`src/rtl/contador_seq_ctrl_if.sv`:
```
// Command/status bundle between the control logic and contador_seq_ctrl.
// PRESCALE_EN adds the presc_div field and the PRESC_W parameter.
interface contador_seq_ctrl_if #(
  parameter int unsigned WIDTH = 4
`ifdef PRESCALE_EN
  , parameter int unsigned PRESC_W = 4
`endif
);
  logic             start;
  logic             stop;
  logic             pause;
  logic             auto_reload;
  logic [WIDTH-1:0] limit;
`ifdef PRESCALE_EN
  logic [PRESC_W-1:0] presc_div;
`endif
  logic [WIDTH-1:0] count;
  logic [1:0]       state;
  logic             busy;
  logic             done;

`ifdef PRESCALE_EN
  modport master (output start, stop, pause, auto_reload, limit, presc_div,
                  input  count, state, busy, done);
  modport slave  (input  start, stop, pause, auto_reload, limit, presc_div,
                  output count, state, busy, done);
`else
  modport master (output start, stop, pause, auto_reload, limit,
                  input  count, state, busy, done);
  modport slave  (input  start, stop, pause, auto_reload, limit,
                  output count, state, busy, done);
`endif
endinterface

```
`src/rtl/contador_seq_ctrl.sv`:
```
// Run/stop/pause sequencer owning a WIDTH-bit up-count register and a 4-state FSM.
// Optional tick prescaler enabled by defining PRESCALE_EN.
module contador_seq_ctrl #(
  parameter int unsigned WIDTH = 4
`ifdef PRESCALE_EN
  , parameter int unsigned PRESC_W = 4
`endif
) (
  input  logic               clk,
  input  logic               rst,
  contador_seq_ctrl_if.slave bus
);

  typedef enum logic [1:0] {
    S_IDLE  = 2'b00,
    S_RUN   = 2'b01,
    S_PAUSE = 2'b10,
    S_DONE  = 2'b11
  } state_t;

  state_t           state_q;
  logic [WIDTH-1:0] count_q;
  logic [WIDTH-1:0] lim_q;
  logic             mode_q;
  logic             busy_q;
  logic             done_q;
  logic             tick_c;
  logic             terminal_c;

`ifdef PRESCALE_EN
  logic [PRESC_W-1:0] presc_q;
  assign tick_c = (state_q == S_RUN) && (presc_q == bus.presc_div);
`else
  assign tick_c = (state_q == S_RUN);
`endif

  assign terminal_c = tick_c && (count_q == lim_q);

  // Sequencer: stop > pause > start, commands not meaningful in a state are dropped
  always_ff @(posedge clk) begin
    if (rst) begin
      state_q <= S_IDLE;
      count_q <= '0;
      lim_q   <= '0;
      mode_q  <= 1'b0;
      busy_q  <= 1'b0;
      done_q  <= 1'b0;
`ifdef PRESCALE_EN
      presc_q <= '0;
`endif
    end else begin
      done_q <= 1'b0;
      case (state_q)
        S_IDLE, S_DONE: begin
          if (bus.stop && (state_q == S_DONE)) begin
            state_q <= S_IDLE;
            count_q <= '0;
`ifdef PRESCALE_EN
            presc_q <= '0;
`endif
          end else if (bus.start) begin
            state_q <= S_RUN;
            busy_q  <= 1'b1;
            count_q <= '0;
            lim_q   <= bus.limit;
            mode_q  <= bus.auto_reload;
`ifdef PRESCALE_EN
            presc_q <= '0;
`endif
          end
        end
        S_RUN: begin
          if (bus.stop) begin
            state_q <= S_IDLE;
            busy_q  <= 1'b0;
            count_q <= '0;
`ifdef PRESCALE_EN
            presc_q <= '0;
`endif
          end else if (bus.pause) begin
            state_q <= S_PAUSE;
          end else begin
`ifdef PRESCALE_EN
            presc_q <= tick_c ? '0 : presc_q + PRESC_W'(1);
`endif
            if (terminal_c) begin
              done_q <= 1'b1;
              if (mode_q) begin
                count_q <= '0;
              end else begin
                state_q <= S_DONE;
                busy_q  <= 1'b0;
              end
            end else if (tick_c) begin
              count_q <= count_q + WIDTH'(1);
            end
          end
        end
        S_PAUSE: begin
          // pause is meaningless here, so a concurrent start still resumes
          if (bus.stop) begin
            state_q <= S_IDLE;
            busy_q  <= 1'b0;
            count_q <= '0;
`ifdef PRESCALE_EN
            presc_q <= '0;
`endif
          end else if (bus.start) begin
            state_q <= S_RUN;
          end
        end
      endcase
    end
  end

  assign bus.count = count_q;
  assign bus.state = state_q;
  assign bus.busy  = busy_q;
  assign bus.done  = done_q;

endmodule

```
`src/flat_wrapper.sv`:
```
// flat-port wrapper written by rule: the top's interface ports become plain ports
module contador_seq_ctrl_flat 
#(
  parameter int unsigned WIDTH = 4

)
  (clk, rst, bus_start, bus_stop, bus_pause, bus_auto_reload, bus_limit, bus_count, bus_state, bus_busy, bus_done);
  contador_seq_ctrl_if #(.WIDTH(WIDTH)) bus_i ();
  input  logic clk;
  input  logic rst;
  input wire logic [$bits(bus_i.start)-1:0] bus_start;
  input wire logic [$bits(bus_i.stop)-1:0] bus_stop;
  input wire logic [$bits(bus_i.pause)-1:0] bus_pause;
  input wire logic [$bits(bus_i.auto_reload)-1:0] bus_auto_reload;
  input wire logic [$bits(bus_i.limit)-1:0] bus_limit;
  output wire logic [$bits(bus_i.count)-1:0] bus_count;
  output wire logic [$bits(bus_i.state)-1:0] bus_state;
  output wire logic [$bits(bus_i.busy)-1:0] bus_busy;
  output wire logic [$bits(bus_i.done)-1:0] bus_done;
  assign bus_i.start = bus_start;
  assign bus_i.stop = bus_stop;
  assign bus_i.pause = bus_pause;
  assign bus_i.auto_reload = bus_auto_reload;
  assign bus_i.limit = bus_limit;
  assign bus_count = bus_i.count;
  assign bus_state = bus_i.state;
  assign bus_busy = bus_i.busy;
  assign bus_done = bus_i.done;
  contador_seq_ctrl #(.WIDTH(WIDTH)) u_core (.clk(clk), .rst(rst), .bus(bus_i));
endmodule
```
`config.mk`:
```
export PLATFORM = ihp-sg13g2
export DESIGN_NAME = contador_seq_ctrl_flat
export DESIGN_NICKNAME = d
export VERILOG_FILES = /design/src/rtl/contador_seq_ctrl_if.sv /design/src/rtl/contador_seq_ctrl.sv /design/src/flat_wrapper.sv
export SDC_FILE = /design/constraint.sdc
export NUM_CORES = 1
export LEC_CHECK = 0
export BUFFER_PORTS_ARGS = -buffer_cell sg13g2_buf_2
export CAP_MARGIN = 20
export CORE_AREA = 18 18 81 84
export DETAILED_ROUTE_END_ITERATION = 7
export DIE_AREA = 0 0 99 102
export GPL_ROUTABILITY_DRIVEN = 0
export PLACE_DENSITY_LB_ADDON = 0.2
export REMOVE_ABC_BUFFERS = 1
export SYNTH_ARGS = -nofsm -noshare
export SYNTH_HDL_FRONTEND = slang
export SYNTH_SLANG_ARGS = --single-unit
```
`constraint.sdc`:
```
create_clock -name clk -period 1.05 [get_ports clk]
set_input_delay 0.21 -clock clk [delete_from_list [all_inputs] [get_ports clk]]
set_output_delay 0.21 -clock clk [all_outputs]
set_load 0.005 [all_outputs]
```
# Word-level counts from Yosys, hierarchy flattened
# Cells that the tools add are included.
# word_totals
reg_bits,13
input_bits,10
out_inout_bits,8
wordCells,57
# classes
add_sub_neg,1
eq_ne,14
n_mux,25
bitwise,2
reduce_logical,9
# ops
op,n
4-bit 2-to-1 mux,7
2-bit 2-to-1 mux,7
4-bit case mux with 3 select lines,1
"3-bit inequality test, second input constant",3
1-bit 2-to-1 mux,8
"4-bit inequality test, second input constant",2
"2-bit inequality test, second input constant",3
2-bit case mux with 3 select lines,1
6-bit AND reduction,1
"4-bit by 1-bit adder with 4-bit output, second input constant",1
"2-bit == test, second input constant",2
4-bit == test,1
"4-bit by 3-bit inequality test with 1-bit output, second input constant",1
4-bit AND reduction,1
4-bit OR reduction,1
"3-bit by 2-bit inequality test with 1-bit output, second input constant",1
1-bit case mux with 3 select lines,1
3-bit AND reduction,1
"2-bit by 1-bit == test with 1-bit output, second input constant",1
1-bit logical AND,2
2-bit zero test,1
1-bit NOT,2
2-bit AND reduction,1
2-bit OR reduction,1

# Depth between registers and ports, before layout
# Gate-level depths: netlist (run 1).
# depth
depth_word,6
mapped_depth,7
depth_no_buf,5

# Least setup slack after synthesis (run 1)
# No wires, ideal clock.
# synth_timing
path_type,reg2reg
start,"register u_core.count_q[0], in the netlist u_core.bus.count[0]"
end,"register u_core.count_q[2], in the netlist u_core.bus.count[2]"
setup_time_ns,0.122
t_arrival_ns,0.887
t_required_ns,0.928
path_slack_ns,0.040
path_stages_with_launch,6
n_path_buf,0
period_less_slack_ns,1.010
cell_sequence,dfrbpq_1 xor2_1 nor4_2 nor2_1 a221oi_1 o21ai_1
# synth_between
elab_chain_len,6
word_cells_on_any_way,9
cone_classes,1 x add/sub; 2 x eq/ne; 4 x mux; 2 x reduce/logical
# synth_lines
element,line_no,text
from (decl),contador_seq_ctrl.sv:22,logic [WIDTH-1:0] count_q;
from (signal assigned),contador_seq_ctrl.sv:95,count_q <= count_q + WIDTH'(1);
branches (longest 6 deep; another with 4-bit by 1-bit adder with 4-bit output),n/a,
# Parallel ways; which one is timed is not known. The select of a mux whose other input is x is not followed.
# A chain may end at the register's enable or synchronous reset.

# Worst setup path after layout (run 1)
# layout_timing
start,"register u_core.state_q[0], in the netlist u_core.bus.state[0]"
end,"register u_core.count_q[0], in the netlist u_core.bus.count[0]"
# layout_between
elab_chain_len,6
word_cells_on_any_way,17
cone_classes,7 x eq/ne; 5 x mux; 5 x reduce/logical
# layout_lines
element,line_no,text
from (decl),contador_seq_ctrl.sv:21,state_t state_q;
from (signal assigned),contador_seq_ctrl.sv:42,state_q <= S_IDLE;
from (signal assigned),contador_seq_ctrl.sv:56,state_q <= S_IDLE;
from (signal assigned),contador_seq_ctrl.sv:62,state_q <= S_RUN;
2-bit by 1-bit == test with 1-bit output,"contador_seq_ctrl.sv:34, contador_seq_ctrl.sv:53",
1-bit logical AND,contador_seq_ctrl.sv:37,assign terminal_c = tick_c && (count_q == lim_q);
4-bit 2-to-1 mux,contador_seq_ctrl.sv:86,if (terminal_c) begin
4-bit 2-to-1 mux,contador_seq_ctrl.sv:80,end else if (bus.pause) begin
4-bit 2-to-1 mux,contador_seq_ctrl.sv:73,if (bus.stop) begin
4-bit case mux with 3 select lines,contador_seq_ctrl.sv:53,case (state_q)
# Several ways; a longest one is shown, not always the timed one. The select of a mux whose other input is x is not followed.

==> impl_metrics.json, run 1 <==
{
  "clkLatencyLatePin_ns": 0.18,
  "port_buffers": 17,
  "antenna_cells": 0,
  "synthesis.area_per_instance_um2": 14.75,
  "synth.lib_cells_used.distinct": 21,
  "grt_use_total_pct": 3.922,
  "clock_path_buffers": 2,
  "clk_pin_slew_worst_paths_ns": 0.08,
  "post_synth_most_frequent_cells": "13 x sg13g2_dfrbpq_1, 12 x sg13g2_nor2_1, 10 x sg13g2_a21oi_1, 10 x sg13g2_nand2_1",
  "cell_taking_the_most_area_after_synthesis": "sg13g2_dfrbpq_1",
  "ctsRootBufferMaster": "sg13g2_buf_2",
  "fp.dieH_um": 102,
  "timing.reg2reg.worst_path_depth": 7,
  "postLayoutCellArea_mm2": 0.001853,
  "route.antenna.remaining_nets": 0,
  "syn-instance-count": 93,
  "initial_core_util_pct": 34.21,
  "grt_pass1_wl_um": 4176,
  "timing.critical_path.from_type": "flip-flop",
  "seq_area_frac_synth_pct": 46.43,
  "ctsHtreeMaxLevel": 1,
  "num-nets-final": 157,
  "fin_ws_ns": 0.01505,
  "preCtsSetupSlack_ns": -0.007217,
  "n_fill_cell": 254,
  "finalCriticalPeriod_ns": 1.035,
  "cts.sinks": 13,
  "synth-warning-count": 1,
  "vias_per_cell": 5.021,
  "hold_path_depth": 3,
  "floorplan_die_width_um": 99,
  "die-area_mm2": 0.01010,
  "worst_setup_path_class": "reg2reg",
  "power.ir.vdd_worst_mv": 6.074,
  "drcViolationCount": 0,
  "critical-path-max-stage-delay_ns": 0.22,
  "maxClockFrequency_ghz": 0.9662,
  "area_delta_synth_final_pct": 35.05,
  "globalRoute.totalOverflow": 0,
  "critical_path.cell_chain": "buf_8 -> nor2b_2 -> a221oi_1 -> nor2_2 -> buf_1 -> a21oi_2 -> o21ai_1",
  "drv_fanout": 0,
  "drtPass1Iterations": 4,
  "worst_pin_slew_ns": 0.1804,
  "critPathCaptureType": "flip-flop",
  "cts_hold_repair.buffers": 0,
  "cts_tree": "done",
  "detailed_placement_wirelength_estimate_um": 2038,
  "route.detailed.wl_per_inst_um": 18.77,
  "finalHoldViolCount": 0,
  "final_max_slew_viol_count": 0,
  "cp_data_arrival_time_ns": 1.09,
  "drv_cap": 0,
  "power-per-cell-area_mw_per_mm2": 566.6,
  "outcome": "finished clean",
  "grt_max_degree": 9,
  "placement_rows": 17,
  "final.period_utilization_pct": 98.57,
  "combined_area_of_all_synthesized_cells_mm2": 0.001372,
  "drtIter0Drc": 33,
  "initial_antenna_violation_count": 0,
  "crit_path_max_fanout": 5,
  "grt_setup_unrepaired": "true",
  "routed_wirelength_um": 2740,
  "cellLeakagePower_nw": 142.1,
  "first_global_vias": 718,
  "slew_headroom_pct": 92.81,
  "timing.final.setup_violations": 0,
  "routed-via-count": 733,
  "synth_top_cells_by_area": "sg13g2_dfrbpq_1 46%, sg13g2_a21oi_1 6.6%, sg13g2_nor2_1 6.3%",
  "core_area_mm2": 0.004010,
  "cts-buffers-inserted": 3,
  "synth_most_common_cell": "sg13g2_dfrbpq_1",
  "nWellTaps": 0,
  "ys_ff_latch": 13,
  "critical_path_required_ns": 1.11,
  "synthFlopType": "sg13g2_dfrbpq_1",
  "layout_cell_share_with_drive_strength_beyond_1_pct": 25.34,
  "cpMaxStageDelayCell": "sg13g2_dfrbpq_2",
  "floorplan.io_pins": 18,
  "placed_cell_area_mm2": 0.001702,
  "worst_min_delay_path_class": "in2reg",
  "post-synth-top-area-fraction_pct": 46.43,
  "fin_worst_skew_ns": 0.0008757
}
[final timing paths]
check                                         start  slack (ns)                   to
worst max register to register  u_core.bus.state[0]        0.02  u_core.bus.count[0]
worst min register to register      u_core.bus.busy        0.32      u_core.bus.busy
worst max-delay path            u_core.bus.state[0]        0.02  u_core.bus.count[0]
worst min-delay path                   bus_limit[3]        0.20      u_core.lim_q[3]
[cell usage in the layout, fill, tap and decap left out, types with 2 or more instances in the layout]
cell	count
sg13g2_nor2b_1	3
sg13g2_nor3_1	4
sg13g2_nand2_1	8
sg13g2_a21o_1	2
sg13g2_a221oi_1	2
sg13g2_nor2_2	3
sg13g2_dfrbpq_2	2
sg13g2_buf_2	23
sg13g2_tiehi	13
sg13g2_inv_1	7
sg13g2_nor2b_2	2
sg13g2_a21oi_1	9
sg13g2_xor2_1	4
sg13g2_nor2_1	9
sg13g2_and2_1	2
sg13g2_nand2b_1	6
sg13g2_a22oi_1	3
sg13g2_buf_1	18
sg13g2_o21ai_1	5
sg13g2_nand2_2	2
sg13g2_dfrbpq_1	11
sg13g2_nand3_1	2
sg13g2_buf_8	2
[metrics by stage]
step	utilization (%)	hold WS (ns)	power, mW	setup TNS (ns)	std cells
2_1_floorplan	-	0.2627	0.8034	0	102
3_3_place_gp	42.44	0.3029	0.8671	-0.02296	136
3_5_place_dp	42.44	0.3091	0.8678	-0.007217	136
4_1_cts	43.44	0.1796	1.031	0	140
5_1_grt	46.20	0.1764	1.096	-0.1912	146
6_report	46.20	0.1958	1.050	0	146
[state kept, by name, indices dropped and copies added, names as in the netlist]
signal            flops
u_core.bus.count      4
u_core.lim_q          4
u_core.bus.state      2
u_core.bus.busy       1
u_core.bus.done       1
u_core.mode_q         1
[where the power goes]
group / internal [mW] / switching, mW
combinational: 0.0885 / 0.0875
sequential: 0.696 / 0.0127
clock: 0.0605 / 0.105
[logic make-up after synthesis]
kind of cell	count (synthesis)	share of synthesized area, %
and+or+nand+nor	44	27.52
DFF	13	46.43
other	1	0.5291
xor gates and xnor gates	4	4.233
buffers and inverters	9	5.027
AOI/OAI and AO/OA	22	16.26
[layout make-up]
class	instances	area, um^2	share of cell area (%)
multi-input combinational	70	693.1	37.41
sequential	13	640.5	34.57
timing repair buffer	40	359.3	19.39
tie	13	94.35	5.093
inverter	6	32.66	1.763
clock buffer	3	27.22	1.469
clock inverter	1	5.443	0.2938
[layer usage]
metal,part of all wire (%),vias to the layer above,wire length [um],GRT usage (%)
Metal1,-,417,-,-
Metal2,54,297,1474,10.01
Metal3,41,19,1134,6.057
Metal4,4.8,0,131,0
Metal5,0,-,0,0
[what timing repair did]
action	in CTS	in global routing
resized for setup	1	15
setup buffers	0	6
gates cloned	0	0
pin swaps	0	4
endpoints found under the setup margin	4	11
[critical path: cells and delay by family, from the launching register on]
kind                   cells  cell delay, ns
AO/OA/AOI/OAI              3            0.38
buffers and inverters      2            0.16
flip-flops                 1            0.22
AND/OR/NAND/NOR            2            0.16
No activity file was read; power rests on OpenSTA's default activity.
==> run 2, diff against run 1 <==
- clock period: 1.05 -> 1 ns (I/O delays scaled with it)
==> impl_metrics.json, run 2 (synthesized netlist as in run 1, its figures left out) <==
{
  "first_global_vias": 800,
  "min-delay-start": "bus_auto_reload",
  "outcome": "complete, but fails checks",
  "ctsRootBufferMaster": "sg13g2_buf_2",
  "route.antenna.remaining_nets": 0,
  "final_max_slew_viol_count": 0,
  "power-per-cell-area_mw_per_mm2": 601.7,
  "multi_input_comb_area_um2": 689.5,
  "crit_path_max_fanout": 4,
  "critical-path-max-stage-delay_ns": 0.21,
  "layout_commonest_cell": "sg13g2_buf_2",
  "critical_path_required_ns": 1.05,
  "area_delta_synth_final_pct": 36.64,
  "cellLeakagePower_nw": 140.5,
  "routed-wl-metal4_um": 94,
  "ctsHtreeMaxLevel": 1,
  "fin_worst_skew_ns": 0.01122,
  "critical-path-top-delay-family": "compound AO/OA/AOI/OAI gates",
  "detailed_placement_wirelength_estimate_um": 2159,
  "die-area_mm2": 0.01010,
  "cp_data_arrival_time_ns": 1.08,
  "drtIter0Drc": 38,
  "timing.final.setup_violations": 1,
  "placement_rows": 17,
  "violations": "negative setup slack",
  "power.total_mw": 1.128,
  "cpMaxStageDelayCell": "sg13g2_dfrbpq_2",
  "finalCriticalPeriod_ns": 1.032,
  "cts.sinks": 13,
  "fin_ws_ns": -0.03234,
  "cts_hold_repair.buffers": 0,
  "worst_setup_path_class": "reg2reg",
  "initial_core_util_pct": 34.21,
  "layout.area.seq_um2": 651.4,
  "drv_cap": 0,
  "initial_antenna_violation_count": 0,
  "route.detailed.wl_per_inst_um": 19.07,
  "cts_tree": "done",
  "reg2reg_from": "u_core.bus.count[3]",
  "critical_path.cell_chain": "xor2_1 -> nor4_2 -> buf_2 -> nor2_2 -> a221oi_1 -> o21ai_1",
  "maxClockFrequency_ghz": 0.9687,
  "critPathCaptureType": "flip-flop",
  "mostFrequentLayoutCells": "23 x sg13g2_buf_2, 20 x sg13g2_buf_1, 13 x sg13g2_tiehi",
  "cts-buffers-inserted": 3,
  "clk_pin_slew_worst_paths_ns": 0.08,
  "clock_path_buffers": 2,
  "num-nets-final": 159,
  "clkLatencyLatePin_ns": 0.18,
  "drcViolationCount": 0,
  "slew_headroom_pct": 93.15,
  "port_buffers": 17,
  "n_fill_cell": 253,
  "core_area_mm2": 0.004010,
  "grt_use_total_pct": 4.318,
  "grt_max_degree": 9,
  "wl_metal2_um": 1573,
  "vias_per_cell": 5.169,
  "power.ir.vdd_worst_mv": 3.979,
  "floorplan.io_pins": 18,
  "worst_min_delay_path_class": "in2reg",
  "layout_cell_share_with_drive_strength_beyond_1_pct": 27.70,
  "drtPass1Iterations": 4,
  "grt_setup_unrepaired": "true",
  "timing.critical_path.from_type": "flip-flop",
  "finalHoldViolCount": 0,
  "wl_metal3_um": 1154,
  "worst_pin_slew_ns": 0.1718,
  "drv_fanout": 0,
  "final.period_utilization_pct": 103.2,
  "antenna_cells": 0,
  "fp.dieH_um": 102,
  "grt_pass1_wl_um": 4694,
  "routed_wirelength_um": 2822,
  "path_buf_inv": 1,
  "final_util_pct": 46.74,
  "nWellTaps": 0,
  "globalRoute.totalOverflow": 0,
  "routed-via-count": 765,
  "timing.critical_path.from": "u_core.bus.count[3]",
  "floorplan_die_width_um": 99
}
-- run 2: changes by cell type in the layout (fill, tap and decap cells not counted) --
cell and change:
sg13g2_nor3_2 +1, sg13g2_nand2_2 -1, sg13g2_nor3_1 -1, sg13g2_nand2_1 +1
sg13g2_nor2b_1 +1, sg13g2_nor2_2 -1, sg13g2_nor2_1 +1, sg13g2_buf_1 +2
sg13g2_nor2b_2 -1, sg13g2_dfrbpq_1 -6, sg13g2_dfrbpq_2 +6
-- run 2: cell type report --
class                           count  share of cell area, %
Timing Repair Buffer               42                  19.94
Inverter                            6                  1.742
Clock inverter                      1                 0.2904
Multi-Input combinational cell     70                  36.79
Clock buffer                        3                  1.452
Tie cell                           13                  5.034
Sequential cell                    13                  34.75
-- run 2: repair_timing --
item                                    in CTS  in global routing
pin swaps                                    3                  9
endpoints found under the setup margin       6                  7
endpoints found under the hold margin        0                  0
setup buffers                                3                  1
gates resized for setup                      7                 11
-- run 2: worst register-to-register path: stages, from the launching register on --
cell	delay [ns]
sg13g2_dfrbpq_2	0.21
sg13g2_xor2_1	0.11
sg13g2_nor4_2	0.16
sg13g2_buf_2	0.14
sg13g2_nor2_2	0.05
sg13g2_a221oi_1	0.14
sg13g2_o21ai_1	0.11
-- run 2: final timing paths --
path / end / slack [ns] / cells after the start
max: u_core.bus.count[2] / -0.03 / 6
min: u_core.mode_q / 0.19 / 3
max reg2reg: u_core.bus.count[2] / -0.03 / 6
min reg2reg: u_core.bus.busy / 0.32 / 2
-- run 2: per-layer routing --
| layer | GRT usage [%] | up-vias | share of wire [%] |
|---|---|---|---|
| Metal2 | 11.52 | 330 | 56 |
| Metal5 | 0 | - | 0 |
| Metal4 | 0 | 0 | 3.3 |
| Metal1 | - | 420 | - |
| Metal3 | 6.280 | 15 | 41 |
-- run 2: stage by stage --
stage / setup TNS (ns) / cells / hold WS, ns / instance area, um^2 / setup WS [ns]
after floorplan: -0.009544 / 102 / 0.2527 / 1422 / -0.009544
after global placement: -0.1158 / 141 / 0.3047 / 1755 / -0.04440
after detailed placement: -0.1856 / 141 / 0.3081 / 1755 / -0.06528
after CTS: 0 / 148 / 0.1781 / 1831 / 0.007895
after global routing: -0.3701 / 148 / 0.1703 / 1874 / -0.1191
final: -0.03234 / 148 / 0.1858 / 1874 / -0.03234
-- run 2: power by group --
group          switching, mW  total [mW]  internal (mW)
registers             0.0129       0.746          0.733
clock network          0.110       0.173         0.0635
logic                 0.0975       0.208          0.111
total                  0.220        1.13          0.908
==> run 3, diff against run 2 <==
- ABC_AREA: unset -> 1
==> impl_metrics.json, run 3 <==
{
  "register_share_of_total_power_pct": 65.6,
  "timing.critical_path.from_type": "flip-flop",
  "critical-path-max-stage-delay_ns": 0.23,
  "synth-warning-count": 1,
  "synthFlopType": "sg13g2_dfrbpq_1",
  "preCtsSetupSlack_ns": -0.01912,
  "finalCriticalPeriod_ns": 1.031,
  "cpMaxStageDelayCell": "sg13g2_dfrbpq_2",
  "cp_common_cell": "sg13g2_nor2_2",
  "detailed_placement_wirelength_estimate_um": 2053,
  "drtPass1Iterations": 4,
  "cts_tree": "done",
  "vias_per_cell": 4.903,
  "initial_core_util_pct": 35.93,
  "drtIter0Drc": 56,
  "routed_wirelength_um": 2737,
  "violations": "negative setup slack",
  "power-per-cell-area_mw_per_mm2": 588.4,
  "clk_pin_slew_worst_paths_ns": 0.08,
  "layout_commonest_cell": "sg13g2_buf_2",
  "swShare_pct": 21.36,
  "cts.sinks": 13,
  "combPwrFrac_pct": 19.4,
  "placement_rows": 17,
  "synthesis.area_per_instance_um2": 13.85,
  "n_fill_cell": 265,
  "cts-buffers-inserted": 3,
  "crit_path_max_fanout": 4,
  "num-nets-final": 166,
  "cts_hold_repair.buffers": 0,
  "final_max_slew_viol_count": 0,
  "critPathCaptureType": "flip-flop",
  "critical_path_required_ns": 1.06,
  "antenna_cells": 0,
  "ctsHtreeMaxLevel": 1,
  "drv_fanout": 0,
  "timing.final.setup_violations": 4,
  "outcome": "complete, but fails checks",
  "synth_top_cells_by_area": "sg13g2_dfrbpq_1 44%, sg13g2_nand2_1 6.5%, sg13g2_a21oi_1 5.7%",
  "maxClockFrequency_ghz": 0.9702,
  "seq_area_frac_synth_pct": 44.21,
  "slew_headroom_pct": 93.76,
  "ctsRootBufferMaster": "sg13g2_buf_2",
  "critical_path.cell_chain": "xor2_1 -> nor2_2 -> nand2_2 -> nand2_2 -> inv_2 -> nand2_2 -> nor2_2 -> nor2_2 -> nor2_2",
  "nWellTaps": 0,
  "fin_ws_ns": -0.03070,
  "p_int_uw": 903.3,
  "ys_ff_latch": 13,
  "power.ir.vdd_worst_mv": 6.087,
  "post-synth-top-area-fraction_pct": 44.21,
  "route.antenna.remaining_nets": 0,
  "finalHoldViolCount": 0,
  "power.net_switching_uw": 245.4,
  "fin_worst_skew_ns": 0.006362,
  "cell_taking_the_most_area_after_synthesis": "sg13g2_dfrbpq_1",
  "post_synth_most_frequent_cells": "13 x sg13g2_dfrbpq_1, 13 x sg13g2_nand2_1, 11 x sg13g2_inv_1, 11 x sg13g2_nor2_1",
  "worst_pin_slew_ns": 0.1565,
  "area_delta_synth_final_pct": 35.52,
  "route.detailed.wl_per_inst_um": 17.66,
  "power.share.clock_pct": 15.0,
  "first_global_vias": 723,
  "die-area_mm2": 0.01010,
  "grt_pass1_wl_um": 4219,
  "drv_cap": 0,
  "grt_use_total_pct": 3.817,
  "initial_antenna_violation_count": 0,
  "floorplan_die_width_um": 99,
  "clkLatencyLatePin_ns": 0.18,
  "layout_cell_share_with_drive_strength_beyond_1_pct": 36.77,
  "final.period_utilization_pct": 103.1,
  "cp_data_arrival_time_ns": 1.09,
  "globalRoute.totalOverflow": 0,
  "routed-via-count": 760,
  "setup_total_negative_slack_ns": -0.06596,
  "worst_setup_path_class": "reg2reg",
  "fp.dieH_um": 102,
  "multi_input_comb_area_um2": 758.4,
  "grt_setup_unrepaired": "true",
  "combined_area_of_all_synthesized_cells_mm2": 0.001441,
  "floorplan.io_pins": 18,
  "drcViolationCount": 0,
  "power.total_mw": 1.149,
  "cellLeakagePower_nw": 133.6,
  "synth.lib_cells_used.distinct": 19,
  "clock_path_buffers": 2,
  "worst_min_delay_path_class": "in2reg",
  "mostFrequentLayoutCells": "22 x sg13g2_buf_2, 14 x sg13g2_buf_1, 13 x sg13g2_tiehi",
  "core_area_mm2": 0.004010,
  "port_buffers": 17,
  "timing.hold.ws_ns": 0.1757,
  "layout.area.seq_um2": 645.9,
  "syn-instance-count": 104,
  "grt_max_degree": 9
}
==> run 3: cell types whose count changed in the layout (fill, tap and decap cells not counted), moves of 3 or more <==
cell / change
sg13g2_nand3_1: +7
sg13g2_dfrbpq_2: -3
sg13g2_buf_1: -6
sg13g2_nand2b_1: -6
sg13g2_xnor2_1: +4
sg13g2_dfrbpq_1: +3
sg13g2_inv_1: +5
sg13g2_a22oi_1: -3
sg13g2_nor2_1: -4
sg13g2_a21oi_1: -3
sg13g2_nand2_2: +9
sg13g2_nor2_2: +9
==> run 3: final timing paths <==
check / start / to / slack [ns] / cells past startpoint
max: u_core.bus.state[0] / u_core.bus.count[3] / -0.03 / 9
min: rst / u_core.bus.busy / 0.18 / 2
min reg2reg: u_core.lim_q[2] / u_core.lim_q[2] / 0.32 / 2
max reg2reg: u_core.bus.state[0] / u_core.bus.count[3] / -0.03 / 9
==> run 3: power by group through the flow <==
stage | logic, mW | registers, mW | clock network [mW]
3_5_place_dp | 0.181 | 0.767 | 0
2_1_floorplan | 0.117 | 0.765 | 0
6_report | 0.223 | 0.754 | 0.172
3_3_place_gp | 0.179 | 0.766 | 0
5_1_grt | 0.250 | 0.752 | 0.213
4_1_cts | 0.185 | 0.751 | 0.185
==> run 3: cells by family after synthesis <==
logic type / count (synthesis) / share of synthesized area [%]
AND/OR/NAND/NOR: 51 / 30.60
AO/OA/AOI/OAI: 16 / 10.08
buffers and inverters: 15 / 6.549
flip-flops: 13 / 44.21
XOR/XNOR: 8 / 8.060
other: 1 / 0.5038
==> run 3: area by class of cell <==
| type | instances | area share (%) |
|---|---|---|
| Clock buffer | 3 | 1.394 |
| Clock inverter | 1 | 0.2788 |
| Inverter | 14 | 4.368 |
| Multi-Input combinational cell | 75 | 38.85 |
| Sequential cell | 13 | 33.09 |
| Tie cell | 13 | 4.833 |
| Timing Repair Buffer | 36 | 17.19 |
==> run 3: what timing repair did <==
| item | 4_1_cts | 5_1_grt |
|---|---|---|
| gates resized for setup | 5 | 18 |
| endpoints found under the setup margin | 5 | 10 |
| setup buffers | 1 | 9 |
| pin swaps | 2 | 9 |
==> run 3: stage by stage <==
step | area (um^2) | instances | utilization [%]
after floorplan | 1519 | 115 | -
after global placement | 1762 | 142 | 43.94
after detailed placement | 1762 | 142 | 43.94
after CTS | 1823 | 147 | 45.48
after global routing | 1952 | 155 | 48.69
final | 1952 | 155 | 48.69
==> run 3: critical path: cells and delay by family (launching register included) <==
kind | cells | cell delay, ns
xor+xnor | 1 | 0.18
simple gates | 7 | 0.44
buf+inv | 1 | 0.06
flops | 1 | 0.23
==> run 3: layer usage <==
metal / GRT usage, % / vias up / wire length [um] / part of all wire, %
Metal1: - / 431 / - / -
Metal2: 9.967 / 315 / 1565 / 57
Metal3: 5.723 / 14 / 1096 / 40
Metal4: 0 / 0 / 75 / 2.7
Metal5: 0 / - / 0 / 0
